### src/rtl/l2_pkg.sv
// Shared definitions for the L2 host tag controller slice.
package l2_pkg;

  localparam int unsigned l2_addr_width_dflt = 64;
  localparam int unsigned l2_nstrms_dflt     = 64;
  localparam int unsigned l2_sid_width_dflt  = $clog2(l2_nstrms_dflt);
  localparam int unsigned l2_ntags_dflt      = 32;
  localparam int unsigned l2_tag_width_dflt  = $clog2(l2_ntags_dflt);

  typedef logic [l2_tag_width_dflt-1:0] tag_t;
  typedef logic [l2_sid_width_dflt-1:0] sid_t;

  // Controller state encoding (INIT seeds the free list, RUN serves traffic)
  localparam logic [0:0] ST_INIT = 1'b0;
  localparam logic [0:0] ST_RUN  = 1'b1;

endpackage

### src/rtl/l2_host_tag_ctrl_if.sv
// Request / host command / host response / L2 response handshakes.
interface l2_host_tag_ctrl_if
  import l2_pkg::*;
#(
  parameter int unsigned addr_width   = l2_addr_width_dflt,
  parameter int unsigned nstrms_width = l2_sid_width_dflt,
  parameter int unsigned tag_width    = l2_tag_width_dflt
);
  logic                    i_req_v;
  logic                    i_req_r;
  logic [nstrms_width-1:0] i_req_sid;
  logic [addr_width-1:0]   i_req_ea;
  logic                    o_cmd_v;
  logic                    o_cmd_r;
  logic [addr_width-1:0]   o_cmd_ea;
  logic [tag_width-1:0]    o_cmd_tag;
  logic                    i_hrsp_v;
  logic                    i_hrsp_r;
  logic [tag_width-1:0]    i_hrsp_tag;
  logic                    o_rsp_v;
  logic                    o_rsp_r;
  logic [nstrms_width-1:0] o_rsp_sid;
  logic [tag_width-1:0]    o_rsp_tag;

  // Controller side
  modport slave (
    input  i_req_v, i_req_sid, i_req_ea, o_cmd_r, i_hrsp_v, i_hrsp_tag, o_rsp_r,
    output i_req_r, o_cmd_v, o_cmd_ea, o_cmd_tag, i_hrsp_r, o_rsp_v, o_rsp_sid, o_rsp_tag
  );

  // Environment side (merge, host, response demux)
  modport master (
    output i_req_v, i_req_sid, i_req_ea, o_cmd_r, i_hrsp_v, i_hrsp_tag, o_rsp_r,
    input  i_req_r, o_cmd_v, o_cmd_ea, o_cmd_tag, i_hrsp_r, o_rsp_v, o_rsp_sid, o_rsp_tag
  );
endinterface

### src/rtl/l2_tag_freelist.sv
// FIFO of free host tags; a separate count tells full from empty on wrap.
module l2_tag_freelist
  import l2_pkg::*;
#(
  parameter int unsigned ntags     = l2_ntags_dflt,
  parameter int unsigned tag_width = $clog2(ntags)
) (
  input  logic                 clk,
  input  logic                 reset,
  input  logic                 push,
  input  logic [tag_width-1:0] push_tag,
  input  logic                 pop,
  output logic [tag_width-1:0] pop_tag,
  output logic [tag_width:0]   count,
  output logic                 empty,
  output logic                 full
);

  logic [tag_width-1:0] mem [ntags];
  logic [tag_width-1:0] rptr;
  logic [tag_width-1:0] wptr;
  logic                 pop_ok;

  assign empty   = (count == '0);
  assign full    = (count == (tag_width+1)'(ntags));
  assign pop_ok  = pop && !empty;
  assign pop_tag = mem[rptr];

  // Pointer and occupancy update
  always_ff @(posedge clk) begin
    if (reset) begin
      rptr  <= '0;
      wptr  <= '0;
      count <= '0;
    end else begin
      if (push) wptr <= wptr + 1'b1;
      if (pop_ok) rptr <= rptr + 1'b1;
      if (push && !pop_ok) count <= count + 1'b1;
      else if (!push && pop_ok) count <= count - 1'b1;
    end
  end

  // Tag storage
  always_ff @(posedge clk) begin
    if (push) mem[wptr] <= push_tag;
  end

endmodule

### src/rtl/l2_host_tag_ctrl.sv
// Host tag allocation: free list, tag-to-SID table, command and response stages.
module l2_host_tag_ctrl
  import l2_pkg::*;
#(
  parameter int unsigned addr_width   = l2_addr_width_dflt,
  parameter int unsigned nstrms       = l2_nstrms_dflt,
  parameter int unsigned nstrms_width = $clog2(nstrms),
  parameter int unsigned ntags        = l2_ntags_dflt,
  parameter int unsigned tag_width    = $clog2(ntags)
) (
  input  logic                     clk,
  input  logic                     reset,
  l2_host_tag_ctrl_if.slave        bus,
  output logic [tag_width:0]       o_outstanding,
  output logic                     o_err
);

  logic [0:0]              state;
  logic [tag_width-1:0]    k;
  logic                    run;
  logic [nstrms_width-1:0] tbl [ntags];
  logic [ntags-1:0]        alloc;

  logic                    fl_push;
  logic [tag_width-1:0]    fl_push_tag;
  logic [tag_width-1:0]    fl_pop_tag;
  logic [tag_width:0]      fl_count;
  logic                    fl_empty;
  logic                    fl_full;

  logic                    req_fire;
  logic                    hrsp_fire;
  logic                    hit;
  logic                    free_fire;

  logic                    cmd_v_q;
  logic [addr_width-1:0]   cmd_ea_q;
  logic [tag_width-1:0]    cmd_tag_q;
  logic                    rsp_v_q;
  logic [nstrms_width-1:0] rsp_sid_q;
  logic [tag_width-1:0]    rsp_tag_q;
  logic                    err_q;

  assign run          = (state == ST_RUN);
  assign bus.i_req_r  = run && !fl_empty && (!cmd_v_q || bus.o_cmd_r);
  assign bus.i_hrsp_r = run && (!rsp_v_q || bus.o_rsp_r);
  assign req_fire     = bus.i_req_v && bus.i_req_r;
  assign hrsp_fire    = bus.i_hrsp_v && bus.i_hrsp_r;
  assign hit          = alloc[bus.i_hrsp_tag];
  assign free_fire    = hrsp_fire && hit;

  // INIT seeds tags 0..ntags-1; RUN returns tags from valid responses
  assign fl_push      = !fl_full && (run ? free_fire : 1'b1);
  assign fl_push_tag  = run ? bus.i_hrsp_tag : k;

  assign bus.o_cmd_v   = cmd_v_q;
  assign bus.o_cmd_ea  = cmd_ea_q;
  assign bus.o_cmd_tag = cmd_tag_q;
  assign bus.o_rsp_v   = rsp_v_q;
  assign bus.o_rsp_sid = rsp_sid_q;
  assign bus.o_rsp_tag = rsp_tag_q;
  assign o_err         = err_q;
  assign o_outstanding = run ? ((tag_width+1)'(ntags) - fl_count) : '0;

  l2_tag_freelist #(
    .ntags     (ntags),
    .tag_width (tag_width)
  ) u_freelist (
    .clk      (clk),
    .reset    (reset),
    .push     (fl_push),
    .push_tag (fl_push_tag),
    .pop      (req_fire),
    .pop_tag  (fl_pop_tag),
    .count    (fl_count),
    .empty    (fl_empty),
    .full     (fl_full)
  );

  // INIT counter and state sequencing
  always_ff @(posedge clk) begin
    if (reset) begin
      state <= ST_INIT;
      k     <= '0;
    end else if (!run) begin
      k <= k + 1'b1;
      if (k == tag_width'(ntags - 1)) state <= ST_RUN;
    end
  end

  // Per-tag allocated bits; a popped tag is never the one being freed
  always_ff @(posedge clk) begin
    if (reset || !run) begin
      alloc <= '0;
    end else begin
      if (free_fire) alloc[bus.i_hrsp_tag] <= 1'b0;
      if (req_fire)  alloc[fl_pop_tag]     <= 1'b1;
    end
  end

  // Tag-to-SID table write on allocation
  always_ff @(posedge clk) begin
    if (req_fire) tbl[fl_pop_tag] <= bus.i_req_sid;
  end

  // Host command stage, held while the host stalls
  always_ff @(posedge clk) begin
    if (reset) begin
      cmd_v_q   <= 1'b0;
      cmd_ea_q  <= '0;
      cmd_tag_q <= '0;
    end else if (req_fire) begin
      cmd_v_q   <= 1'b1;
      cmd_ea_q  <= bus.i_req_ea;
      cmd_tag_q <= fl_pop_tag;
    end else if (bus.o_cmd_r) begin
      cmd_v_q   <= 1'b0;
    end
  end

  // L2 response stage and sticky unallocated-tag error
  always_ff @(posedge clk) begin
    if (reset) begin
      rsp_v_q   <= 1'b0;
      rsp_sid_q <= '0;
      rsp_tag_q <= '0;
      err_q     <= 1'b0;
    end else begin
      if (free_fire) begin
        rsp_v_q   <= 1'b1;
        rsp_sid_q <= tbl[bus.i_hrsp_tag];
        rsp_tag_q <= bus.i_hrsp_tag;
      end else if (bus.o_rsp_r) begin
        rsp_v_q   <= 1'b0;
      end
      if (hrsp_fire && !hit) err_q <= 1'b1;
    end
  end

endmodule

### src/flat_wrapper.sv
// flat-port wrapper written by rule: the top's interface ports become plain ports
module l2_host_tag_ctrl_flat import l2_pkg::*;
#(
  parameter int unsigned addr_width   = l2_addr_width_dflt,
  parameter int unsigned nstrms       = l2_nstrms_dflt,
  parameter int unsigned nstrms_width = $clog2(nstrms),
  parameter int unsigned ntags        = l2_ntags_dflt,
  parameter int unsigned tag_width    = $clog2(ntags)
)
  (clk, reset, o_outstanding, o_err, bus_i_req_v, bus_i_req_sid, bus_i_req_ea, bus_o_cmd_r, bus_i_hrsp_v, bus_i_hrsp_tag, bus_o_rsp_r, bus_i_req_r, bus_o_cmd_v, bus_o_cmd_ea, bus_o_cmd_tag, bus_i_hrsp_r, bus_o_rsp_v, bus_o_rsp_sid, bus_o_rsp_tag);
  l2_host_tag_ctrl_if #(.addr_width(addr_width), .nstrms_width(nstrms_width), .tag_width(tag_width)) bus_i ();
  input  logic clk;
  input  logic reset;
  output logic [tag_width:0] o_outstanding;
  output logic o_err;
  input wire logic [$bits(bus_i.i_req_v)-1:0] bus_i_req_v;
  input wire logic [$bits(bus_i.i_req_sid)-1:0] bus_i_req_sid;
  input wire logic [$bits(bus_i.i_req_ea)-1:0] bus_i_req_ea;
  input wire logic [$bits(bus_i.o_cmd_r)-1:0] bus_o_cmd_r;
  input wire logic [$bits(bus_i.i_hrsp_v)-1:0] bus_i_hrsp_v;
  input wire logic [$bits(bus_i.i_hrsp_tag)-1:0] bus_i_hrsp_tag;
  input wire logic [$bits(bus_i.o_rsp_r)-1:0] bus_o_rsp_r;
  output wire logic [$bits(bus_i.i_req_r)-1:0] bus_i_req_r;
  output wire logic [$bits(bus_i.o_cmd_v)-1:0] bus_o_cmd_v;
  output wire logic [$bits(bus_i.o_cmd_ea)-1:0] bus_o_cmd_ea;
  output wire logic [$bits(bus_i.o_cmd_tag)-1:0] bus_o_cmd_tag;
  output wire logic [$bits(bus_i.i_hrsp_r)-1:0] bus_i_hrsp_r;
  output wire logic [$bits(bus_i.o_rsp_v)-1:0] bus_o_rsp_v;
  output wire logic [$bits(bus_i.o_rsp_sid)-1:0] bus_o_rsp_sid;
  output wire logic [$bits(bus_i.o_rsp_tag)-1:0] bus_o_rsp_tag;
  assign bus_i.i_req_v = bus_i_req_v;
  assign bus_i.i_req_sid = bus_i_req_sid;
  assign bus_i.i_req_ea = bus_i_req_ea;
  assign bus_i.o_cmd_r = bus_o_cmd_r;
  assign bus_i.i_hrsp_v = bus_i_hrsp_v;
  assign bus_i.i_hrsp_tag = bus_i_hrsp_tag;
  assign bus_i.o_rsp_r = bus_o_rsp_r;
  assign bus_i_req_r = bus_i.i_req_r;
  assign bus_o_cmd_v = bus_i.o_cmd_v;
  assign bus_o_cmd_ea = bus_i.o_cmd_ea;
  assign bus_o_cmd_tag = bus_i.o_cmd_tag;
  assign bus_i_hrsp_r = bus_i.i_hrsp_r;
  assign bus_o_rsp_v = bus_i.o_rsp_v;
  assign bus_o_rsp_sid = bus_i.o_rsp_sid;
  assign bus_o_rsp_tag = bus_i.o_rsp_tag;
  l2_host_tag_ctrl #(.addr_width(addr_width), .nstrms(nstrms), .nstrms_width(nstrms_width), .ntags(ntags), .tag_width(tag_width)) u_core (.clk(clk), .reset(reset), .bus(bus_i), .o_outstanding(o_outstanding), .o_err(o_err));
endmodule
### config.mk
export PLATFORM = asap7
export DESIGN_NAME = l2_host_tag_ctrl_flat
export DESIGN_NICKNAME = d
export VERILOG_FILES = /design/src/rtl/l2_pkg.sv /design/src/rtl/l2_host_tag_ctrl_if.sv /design/src/rtl/l2_tag_freelist.sv /design/src/rtl/l2_host_tag_ctrl.sv /design/src/flat_wrapper.sv
export SDC_FILE = /design/constraint.sdc
export NUM_CORES = 1
export LEC_CHECK = 0
export ABC_AREA = 1
export BUFFER_PORTS_ARGS = -buffer_cell BUFx2_ASAP7_75t_R
export CAP_MARGIN = 40
export CORE_UTILIZATION = 35
export CORNER = WC
export CTS_BUF_LIST = BUFx8_ASAP7_75t_R
export DETAILED_ROUTE_END_ITERATION = 10
export GPL_TIMING_DRIVEN = 0
export PLACE_DENSITY = 0.61
export SLEW_MARGIN = 20
export SYNTH_ARGS = -nofsm -noshare
export SYNTH_HDL_FRONTEND = slang
export SYNTH_SLANG_ARGS = --single-unit
export TNS_END_PERCENT = 50
### constraint.sdc
# times in ps, capacitances in fF
create_clock -name clk -period 710 [get_ports clk]
set_input_delay 71 -clock clk [delete_from_list [all_inputs] [get_ports clk]]
set_output_delay 71 -clock clk [all_outputs]
set_load 2 [all_outputs]
==> results.cfg, run 1 <==
[synth]
syn_nets = 3030
synth_cells = 2948
ys.warnings.count = 1
synth_adder_area_share = 0.000563
synth_top_cell_by_area = DFFHQNx1
synthDistinctLibCells = 37
avgSynthCellArea_um2 = 0.123
synth_top_cells_by_count = 514 x INVx1, 494 x DFFHQNx1, 322 x OAI21x1
synth_comb_area_leader = compound AO/OA/AOI/OAI gates
synth_most_common_cell = INVx1
synth_top_area_share = 0.398
syn_area_um2 = 362
synth-simple-area-share = 0.169
ys_seq_area_frac = 0.398
synth_compound_area_frac = 0.310
ys_ff_latch = 494
synth_xor_xnor_area_share = 0.00177
synth_ff_type = DFFHQNx1
synthTopCellsByArea = DFFHQNx1 40%, OAI21x1 10%, OA21x2 6.5%
synth-async-reset-ratio = 0

[floorplan]
rows = 118
ioPinCount = 172
fp.dieW_um = 34.2
core-area_mm2 = 0.00102
initial_core_util = 0.354
dieHeight_um = 34.2
design.die.area_mm2 = 0.00117

[route]
viasPerCell = 7.19
firstDrtPassIters = 4
wl_m3_mm = 4.20
totalWireLength_mm = 9.31
wl_m4_um = 907
dr_total_vias = 26061
drc = 0
m2_length_mm = 4.02
ant_nets = 0
wl_per_cell_um = 2.57
drtIter0Drc = 459

[final_layout]
nets = 3368
fillCellCount = 5172
fin_util = 0.399
drive_gt1_frac = 0.299
stdcell_count = 3626
area_growth_pct = 12.8
num_antenna_cells = 0

[critical_path]
worstPathCellList = BUFx6f > BUFx6f > BUFx6f > AO21x1 > AO21x1 > AO21x1 > AO21x1 > NAND2x2 > INVx2 > NAND2x2 > NOR2x2 > BUFx3 > NAND2x1 > OAI21x1
crit_family = buffers and inverters
crit_type = reg -> reg
critPathSlowestCell = DFFHQNx1
crit_arrival_ps = 814
cp_common_cell = AO21x1
cp_num_buf_inv = 5
crit_required_ps = 830
worstSetupStartpointType = flip-flop
worstSetupEndpointType = flip-flop
max_stage_delay_ps = 103
cp_max_fo = 10

[pwr]
peakVddDrop_mv = 1.92
power_density_mw_per_mm2 = 3140
seqPwrFrac = 0.521
combPwrFrac = 0.077
leakage_nw = 5710
p_clk_frac = 0.402
p_switching_uw = 294
p_int_uw = 986
p_sw_frac = 0.228

[timing]
hold_ws_ps = 11.5
period_minus_slack_ps = 693
setup_viol = 0
fin_crit_sh = 0.977
slew_viol_final = 0
hold_violations = 0
fmax_mhz = 1440
skew_ps = 12.8
max_slew_margin = 0.525
rsz0062_at_grt = yes
worst_pin_slew_ps = 152

[global_route]
grt-ovfl-total = 0
grtUsageTotal = 0.0937
grt_first_pass_wirelength_mm = 13.5
grt_pass1_vias = 22658
grt_start_max_net_pins = 17

[placed_design]
gp_congestion = 0.581
dpl.cell_count = 3411
dp_hpwl_mm = 6.75
port_buffers = 167

[clocking]
cts_buffers = 60
worstSkewPairLatency_ps = 137
tritoncts = done
clockBufferDepth = 3
h-tree-depth = 2
cts_root_buffer = BUFx8
clock_sinks = 494
path_clk_slew_ps = 23

[run_status]
status = finished clean

[job]
cap_violations = 0

[min_path]
hold_class = in -> reg
## tightest hold or removal path: stages
cell     delay, ps
BUFx2           24
BUFx2           33
NAND3x1         25
NAND2x1         14
## per-layer routing
layer,part of all wire,up-vias,GRT usage
M6,0,0,0
M7,0,-,0
M4,0.097,145,0.0251
M2,0.43,14453,0.239
M1,-,10173,-
M5,0.020,0,0.0156
M3,0.45,1290,0.178
## path summary, 6_finish.rpt
path,from,to,slack [ps],cells past startpoint
worst max-delay path,flip-flop,u_core.tbl[2][2]$_DFFE_PP_,17,14
worst min-delay path,bus_i_req_sid[5],u_core.tbl[29][5]$_DFFE_PP_,12,4
worst max register to register,flip-flop,u_core.tbl[2][2]$_DFFE_PP_,17,14
worst min register to register,u_core.u_freelist.mem[31][4]$_DFFE_PP_,u_core.u_freelist.mem[31][4]$_DFFE_PP_,76,1
## kinds of logic (layout without fill, tap and decap cells)
group                    after synthesis  count (layout)
AO/OA/AOI/OAI                       1034            1034
XOR/XNOR                               4               4
adder cells (fa/ha/maj)                1               1
buffers and inverters                759            1141
flip-flops                           494             494
AND/OR/NAND/NOR                      656             656
## sequential cells by signal, summed over array words and instances (netlist names), named ones only
name,cells
u_core.bus.o_cmd_v,1
u_core.bus.o_rsp_sid,6
u_core.u_freelist.count,6
u_core.u_freelist.wptr,5
u_core.bus.o_cmd_tag,5
u_core.bus.o_rsp_tag,5
u_core.run,1
u_core.k,5
u_core.o_err,1
u_core.u_freelist.mem,160
u_core.u_freelist.rptr,5
u_core.tbl,192
u_core.alloc,32
u_core.bus.o_cmd_ea,64
u_core.bus.o_rsp_v,1
## placed cells by master, fill, tap and decap left out, types with 8 or more instances in the layout
cell type and n:
INVx1 533, DFFHQNx1 493, BUFx2 411, OAI21x1 322, AO21x1 234, OA21x2 232, NAND2x1 221, NOR2x1 214
BUFx8 74, AO22x1 72, AOI21x1 69, AND3x1 47, AO221x1 47, AND2x2 44, BUFx6f 41, NAND2x2 41
AO21x2 40, OR3x1 33, BUFx3 29, INVx2 19, OR4x1 16, BUFx4f 15, NOR2x2 14, NAND3x1 13
OA211x2 8, INVx3 8
## power by group through the flow
| stage | logic (mW) | clock network (mW) | registers (mW) |
|---|---|---|---|
| 6_report | 0.0985 | 0.517 | 0.669 |
| 5_1_grt | 0.103 | 0.547 | 0.669 |
| 4_1_cts | 0.0965 | 0.524 | 0.669 |
| 3_5_place_dp | 0.0892 | 0 | 0.692 |
| 3_3_place_gp | 0.0891 | 0 | 0.692 |
| 2_1_floorplan | 0.0692 | 0 | 0.691 |
## cell type report
type / count / area [µm²] / share of cell area
Buffer: 225 / 21.0 / 0.0514
Clock buffer: 74 / 12.9 / 0.0317
Clock inverter: 32 / 1.87 / 0.00457
Inverter: 534 / 24.0 / 0.0588
Multi-Input combinational cell: 1695 / 175 / 0.429
Sequential cell: 494 / 144 / 0.353
Tap cell: 296 / 8.63 / 0.0211
Timing Repair Buffer: 276 / 20.5 / 0.0503
## through the flow
| step | TNS [ps] | worst slack [ps] | power [mW] | instance area [µm²] |
|---|---|---|---|---|
| CTS | -0.767 | -0.481 | 1.29 | 406 |
| finish | 0 | 16.6 | 1.28 | 409 |
| detailed placement | -2676 | -40.6 | 0.781 | 383 |
| global route | -13.5 | -2.69 | 1.32 | 409 |
| global placement | -2521 | -38.4 | 0.781 | 383 |
| floorplan | 0 | 77.6 | 0.760 | 362 |
## timing repair
item	CTS	global route
hold buffers	78	0
setup buffers	13	18
pin swaps	9	7
setup endpoints to repair	188	156
endpoints found under the hold margin	83	0
cloned	0	0
gates resized for setup	35	34
(Power assumes the default switching activity.)
==> run 2: changes to the inputs <==
GPL_TIMING_DRIVEN = not set   (was 0)
HOLD_SLACK_MARGIN = 5.0   (was not set)
==> results.cfg, run 2 (same netlist as run 1, synthesis figures left out) <==
[final_layout]
top_register = u_core.tbl
nets = 3280
num_antenna_cells = 0
stdcell_count = 3537
final_common_cell = INVx1
area_growth_pct = 10.3
largest_register_ffs = 192
drive_gt1_frac = 0.279
layout_common_cells = 524 x INVx1, 493 x DFFHQNx1, 349 x BUFx2, 322 x OAI21x1, 237 x NAND2x1
fillCellCount = 4952

[run_status]
status = finished clean

[pwr]
p_clk_frac = 0.413
power_mw = 1.29
leakage_nw = 5510
power_density_mw_per_mm2 = 3230
combPwrFrac = 0.070
p_sw_frac = 0.226
seqPwrFrac = 0.518
p_switching_uw = 292
peakVddDrop_mv = 1.62
p_int_uw = 995

[placed_design]
gp_congestion = 0.555
port_buffers = 171
dpl.cell_count = 3281
dp_hpwl_mm = 5.53

[critical_path]
crit_arrival_ps = 799
critPathSlowestCell = DFFHQNx3
worstSetupEndpointType = flip-flop
rrSetupSlack_ps = 14
regToRegEndpoint = u_core.alloc[4]$_SDFF_PP0_
crit_type = reg -> reg
worstPathCellList = BUFx6f > AO21x1 > AO21x1 > AO21x1 > AND3x1 > OR3x1 > NAND2x1 > NAND2x2 > NOR2x2 > BUFx6f > NAND2x2 > BUFx2 > AOI21x1
reg2reg_depth = 13
worstSetupStartpointType = flip-flop
crit_required_ps = 813
crit_path_end = u_core.alloc[4]$_SDFF_PP0_
cp_common_cell = AO21x1
cp_max_fo = 22
max_stage_delay_ps = 139

[clocking]
tritoncts = done
cts_buffers = 60
path_clk_slew_ps = 24
h-tree-depth = 2
worstSkewPairLatency_ps = 136
clockBufferDepth = 3
cts_root_buffer = BUFx8
clock_sinks = 494

[timing]
rsz0062_at_grt = yes
skew_ps = 12.6
max_slew_margin = 0.240
setup_viol = 0
worst_pin_slew_ps = 243
fmax_mhz = 1440
final.setup.tns_ps = 0
fin_crit_sh = 0.981
period_minus_slack_ps = 696
slew_viol_final = 0
hold_violations = 0

[route]
ant_nets = 0
wl_m3_mm = 3.60
firstDrtPassIters = 4
drtIter0Drc = 506
viasPerCell = 7.11
m2_length_mm = 3.62
totalWireLength_mm = 8.22
drc = 0
wl_per_cell_um = 2.32
dr_total_vias = 25161
wl_m4_um = 840

[global_route]
grt_first_pass_wirelength_mm = 12.2
grt_start_max_net_pins = 71
grt-ovfl-total = 0
grt_pass1_vias = 21553
grtUsageTotal = 0.0820

[floorplan]
dieHeight_um = 34.2
rows = 118
ioPinCount = 172
core-area_mm2 = 0.00102
initial_core_util = 0.354
design.die.area_mm2 = 0.00117
fp.dieW_um = 34.2

[min_path]
hold_class = in -> reg

[job]
cap_violations = 0
-- run 2: cell count changes in the layout (fill, tap and decap cells not counted), sizes merged --
cell / previous run / this run
BUF: 575 / 487
CKINVDC: 1 / 0
INV: 565 / 562
NAND2: 262 / 265
-- run 2: cell type report --
class,instances,area (µm²),share of cell area
Multi-Input combinational cell,1698,175,0.438
Sequential cell,494,144,0.360
Clock buffer,78,13.6,0.0341
Timing Repair Buffer,409,32.6,0.0817
Inverter,534,24.1,0.0604
Timing Repair inverter,1,0.0875,0.000219
Tap cell,296,8.63,0.0216
Clock inverter,27,1.53,0.00383
-- run 2: per-layer routing --
| metal | part of all wire | vias up | GRT usage |
|---|---|---|---|
| M1 | - | 9999 | - |
| M7 | 0 | - | 0 |
| M6 | 0 | 0 | 0 |
| M5 | 0.019 | 0 | 0.0138 |
| M3 | 0.44 | 1252 | 0.151 |
| M2 | 0.44 | 13787 | 0.216 |
| M4 | 0.10 | 123 | 0.0214 |
-- run 2: metrics by stage --
step | instance area [µm²] | worst slack (ps) | util | hold WS [ps]
6_report | 400 | 13.7 | 0.391 | 14.7
5_1_grt | 400 | -7.17 | 0.391 | 5.07
4_1_cts | 393 | 0.502 | 0.384 | 5.21
3_5_place_dp | 372 | -4.28 | 0.364 | 76.9
3_3_place_gp | 372 | 3.62 | 0.364 | 77.7
2_1_floorplan | 362 | 77.6 | - | 64.8
-- run 2: critical path: cells and delay by family, from the launching register on --
kind	cells	cell delay, ps
DFF	1	139
and+or+nand+nor	6	227
buffers and inverters	3	156
AOI/OAI and AO/OA	4	123
-- run 2: how the worst min path moves through the flow --
stage / startpoint / endpoint / slack [ps] / cells past startpoint
global route: bus_i_req_sid[4] / u_core.tbl[28][4]$_DFFE_PP_ / 5 / 4
finish: bus_i_req_sid[4] / u_core.tbl[29][4]$_DFFE_PP_ / 15 / 4
global placement: u_core.u_freelist.mem[31][4]$_DFFE_PP_ / u_core.u_freelist.mem[31][4]$_DFFE_PP_ / 78 / 1
floorplan: reset / u_core.u_freelist.wptr[4]$_SDFFE_PP0P_ / 65 / 1
CTS: bus_o_cmd_r / u_core.bus.o_cmd_v$_SDFFE_PP0P_ / 5 / 4
detailed placement: u_core.u_freelist.mem[31][4]$_DFFE_PP_ / u_core.u_freelist.mem[31][4]$_DFFE_PP_ / 77 / 1
-- run 2: power groups by stage --
| stage | combinational, mW | clock [mW] | sequential, mW |
|---|---|---|---|
| 2_1_floorplan | 0.0692 | 0 | 0.691 |
| 3_3_place_gp | 0.0834 | 0 | 0.691 |
| 3_5_place_dp | 0.0833 | 0 | 0.691 |
| 4_1_cts | 0.0898 | 0.541 | 0.669 |
| 5_1_grt | 0.0944 | 0.565 | 0.669 |
| 6_report | 0.0900 | 0.533 | 0.669 |
-- run 2: what timing repair did --
action,CTS,global route
resized for setup,3,13
pin swaps,1,11
hold endpoints to repair,83,2
gates cloned,0,5
hold buffers,79,2
setup endpoints to repair,39,210
setup buffers,0,65
==> run 3: changes to the inputs <==
CORE_MARGIN = 1.5   (was not set)
SETUP_SLACK_MARGIN = 50.0   (was not set)
==> results.cfg, run 3 (same netlist as run 1, synthesis figures left out) <==
[timing]
period_minus_slack_ps = 681
fin_crit_sh = 0.959
slew_viol_final = 0
fmax_mhz = 1470
final.setup.tns_ps = 0
worst_pin_slew_ps = 243
hold_violations = 0
max_slew_margin = 0.240
rsz0062_at_grt = yes
skew_ps = 11.2
setup_viol = 0

[critical_path]
cp_max_fo = 7
worstSetupStartpointType = flip-flop
reg2reg_depth = 15
regToRegEndpoint = u_core.tbl[4][5]$_DFFE_PP_
crit_required_ps = 811
crit_type = reg -> reg
crit_arrival_ps = 782
rrSetupSlack_ps = 29
worstSetupEndpointType = flip-flop

[route]
wl_m4_um = 808
wl_m3_mm = 3.74
ant_nets = 0
wl_per_cell_um = 2.37
viasPerCell = 7.13
drtIter0Drc = 514
dr_total_vias = 25465
totalWireLength_mm = 8.48
firstDrtPassIters = 6
drc = 0
m2_length_mm = 3.78

[clocking]
clockBufferDepth = 3
clock_sinks = 494
cts_root_buffer = BUFx8
h-tree-depth = 2
path_clk_slew_ps = 22
cts_buffers = 60
tritoncts = done
worstSkewPairLatency_ps = 135

[job]
cap_violations = 0

[pwr]
power_density_mw_per_mm2 = 3150
power_mw = 1.28
peakVddDrop_mv = 1.75
leakage_nw = 5740

[placed_design]
gp_congestion = 0.563
dp_hpwl_mm = 5.60
port_buffers = 171

[final_layout]
layout_common_cells = 528 x INVx1, 493 x DFFHQNx1, 346 x BUFx2, 322 x OAI21x1, 232 x OA21x2
largest_register_ffs = 192
drive_gt1_frac = 0.291
nets = 3315
top_register = u_core.tbl
area_growth_pct = 12.2
final_common_cell = INVx1
num_antenna_cells = 0

[min_path]
hold_depth = 4
hold_end = u_core.tbl[29][2]$_DFFE_PP_
hold_class = in -> reg
min_from = bus_i_req_sid[2]

[floorplan]
initial_core_util = 0.354
design.die.area_mm2 = 0.00124
core-area_mm2 = 0.00102
dieHeight_um = 35.2
rows = 118
fp.dieW_um = 35.2
ioPinCount = 172

[global_route]
grt_first_pass_wirelength_mm = 12.6
grt-ovfl-total = 0
grt_start_max_net_pins = 69
grt_pass1_vias = 22016
grtUsageTotal = 0.0792

[run_status]
status = finished clean
run 3: cell count changes in the layout (fill, tap and decap cells not counted), sizes merged:
cell,before,now
BUF,487,513
INV,562,565
NAND2,265,272
run 3: area by class of cell:
type / instances / area [µm²]
flip-flops and latches: 494 / 144
repair buffers: 438 / 37.6
inverters: 534 / 24.4
fillers: 4951 / 617
clock inverters: 31 / 1.59
multi-input cells: 1705 / 177
clock buffers: 75 / 13.1
well taps: 296 / 8.63
run 3: timing repair:
| item | in CTS | in global routing |
|---|---|---|
| gates resized for setup | 62 | 39 |
| endpoints found under the setup margin | 223 | 220 |
| pin swaps | 25 | 9 |
| hold buffers | 77 | 1 |
| endpoints found under the hold margin | 82 | 1 |
| gates cloned | 10 | 4 |
| setup buffers | 77 | 19 |
run 3: worst max path at each step:
stage / to / slack, ps / cells after the start / from
after detailed placement: u_core.tbl[8][2]$_DFFE_PP_ / -13 / 13 / flip-flop
after global placement: u_core.tbl[9][2]$_DFFE_PP_ / -6 / 13 / flip-flop
final: u_core.tbl[4][5]$_DFFE_PP_ / 29 / 15 / flip-flop
after floorplan: u_core.tbl[21][3]$_DFFE_PP_ / 78 / 14 / u_core.u_freelist.count[0]$_SDFFE_PP0P_
after CTS: u_core.tbl[0][5]$_DFFE_PP_ / 36 / 15 / flip-flop
after global routing: u_core.tbl[4][5]$_DFFE_PP_ / 13 / 15 / flip-flop
run 3: worst max-delay path, stage by stage (launching register included):
cell      delay, ps
DFFHQNx3        129
INVx5            38
BUFx12f          36
BUFx3            26
OA21x2           29
AO32x1           41
AOI211x1         34
OR3x1            60
NAND2x2          33
NAND2x2          28
NOR2x2           35
BUFx2            41
NAND2x2          19
BUFx6f           37
BUFx2            36
OAI21x1          17
run 3: where the power goes:
group          internal (mW)  leakage, nW  total, mW  switching [mW]
Combinational         0.0356         4230     0.0934          0.0536
Clock                  0.286          264      0.519           0.233
Sequential             0.664         1250      0.669         0.00336
Total                  0.985         5740       1.28           0.290
run 3: stage by stage:
| step | utilization | hold slack [ps] | std cells | area, µm² | setup slack [ps] |
|---|---|---|---|---|---|
| final | 0.397 | 16.5 | 3573 | 407 | 29.2 |
| after global routing | 0.397 | 7.06 | 3573 | 407 | 13.5 |
| after CTS | 0.394 | 5.04 | 3549 | 403 | 36.4 |
| after detailed placement | 0.364 | 75.8 | 3279 | 373 | -13.0 |
| after global placement | 0.364 | 75.2 | 3279 | 373 | -6.17 |
| after floorplan | - | 64.8 | 2948 | 362 | 77.6 |
run 3: per-layer routing:
layer,global-route usage,share of wire
M5,0.0119,0.017
M7,0,0
M2,0.209,0.45
M4,0.0196,0.095
M3,0.147,0.44
M6,0,0
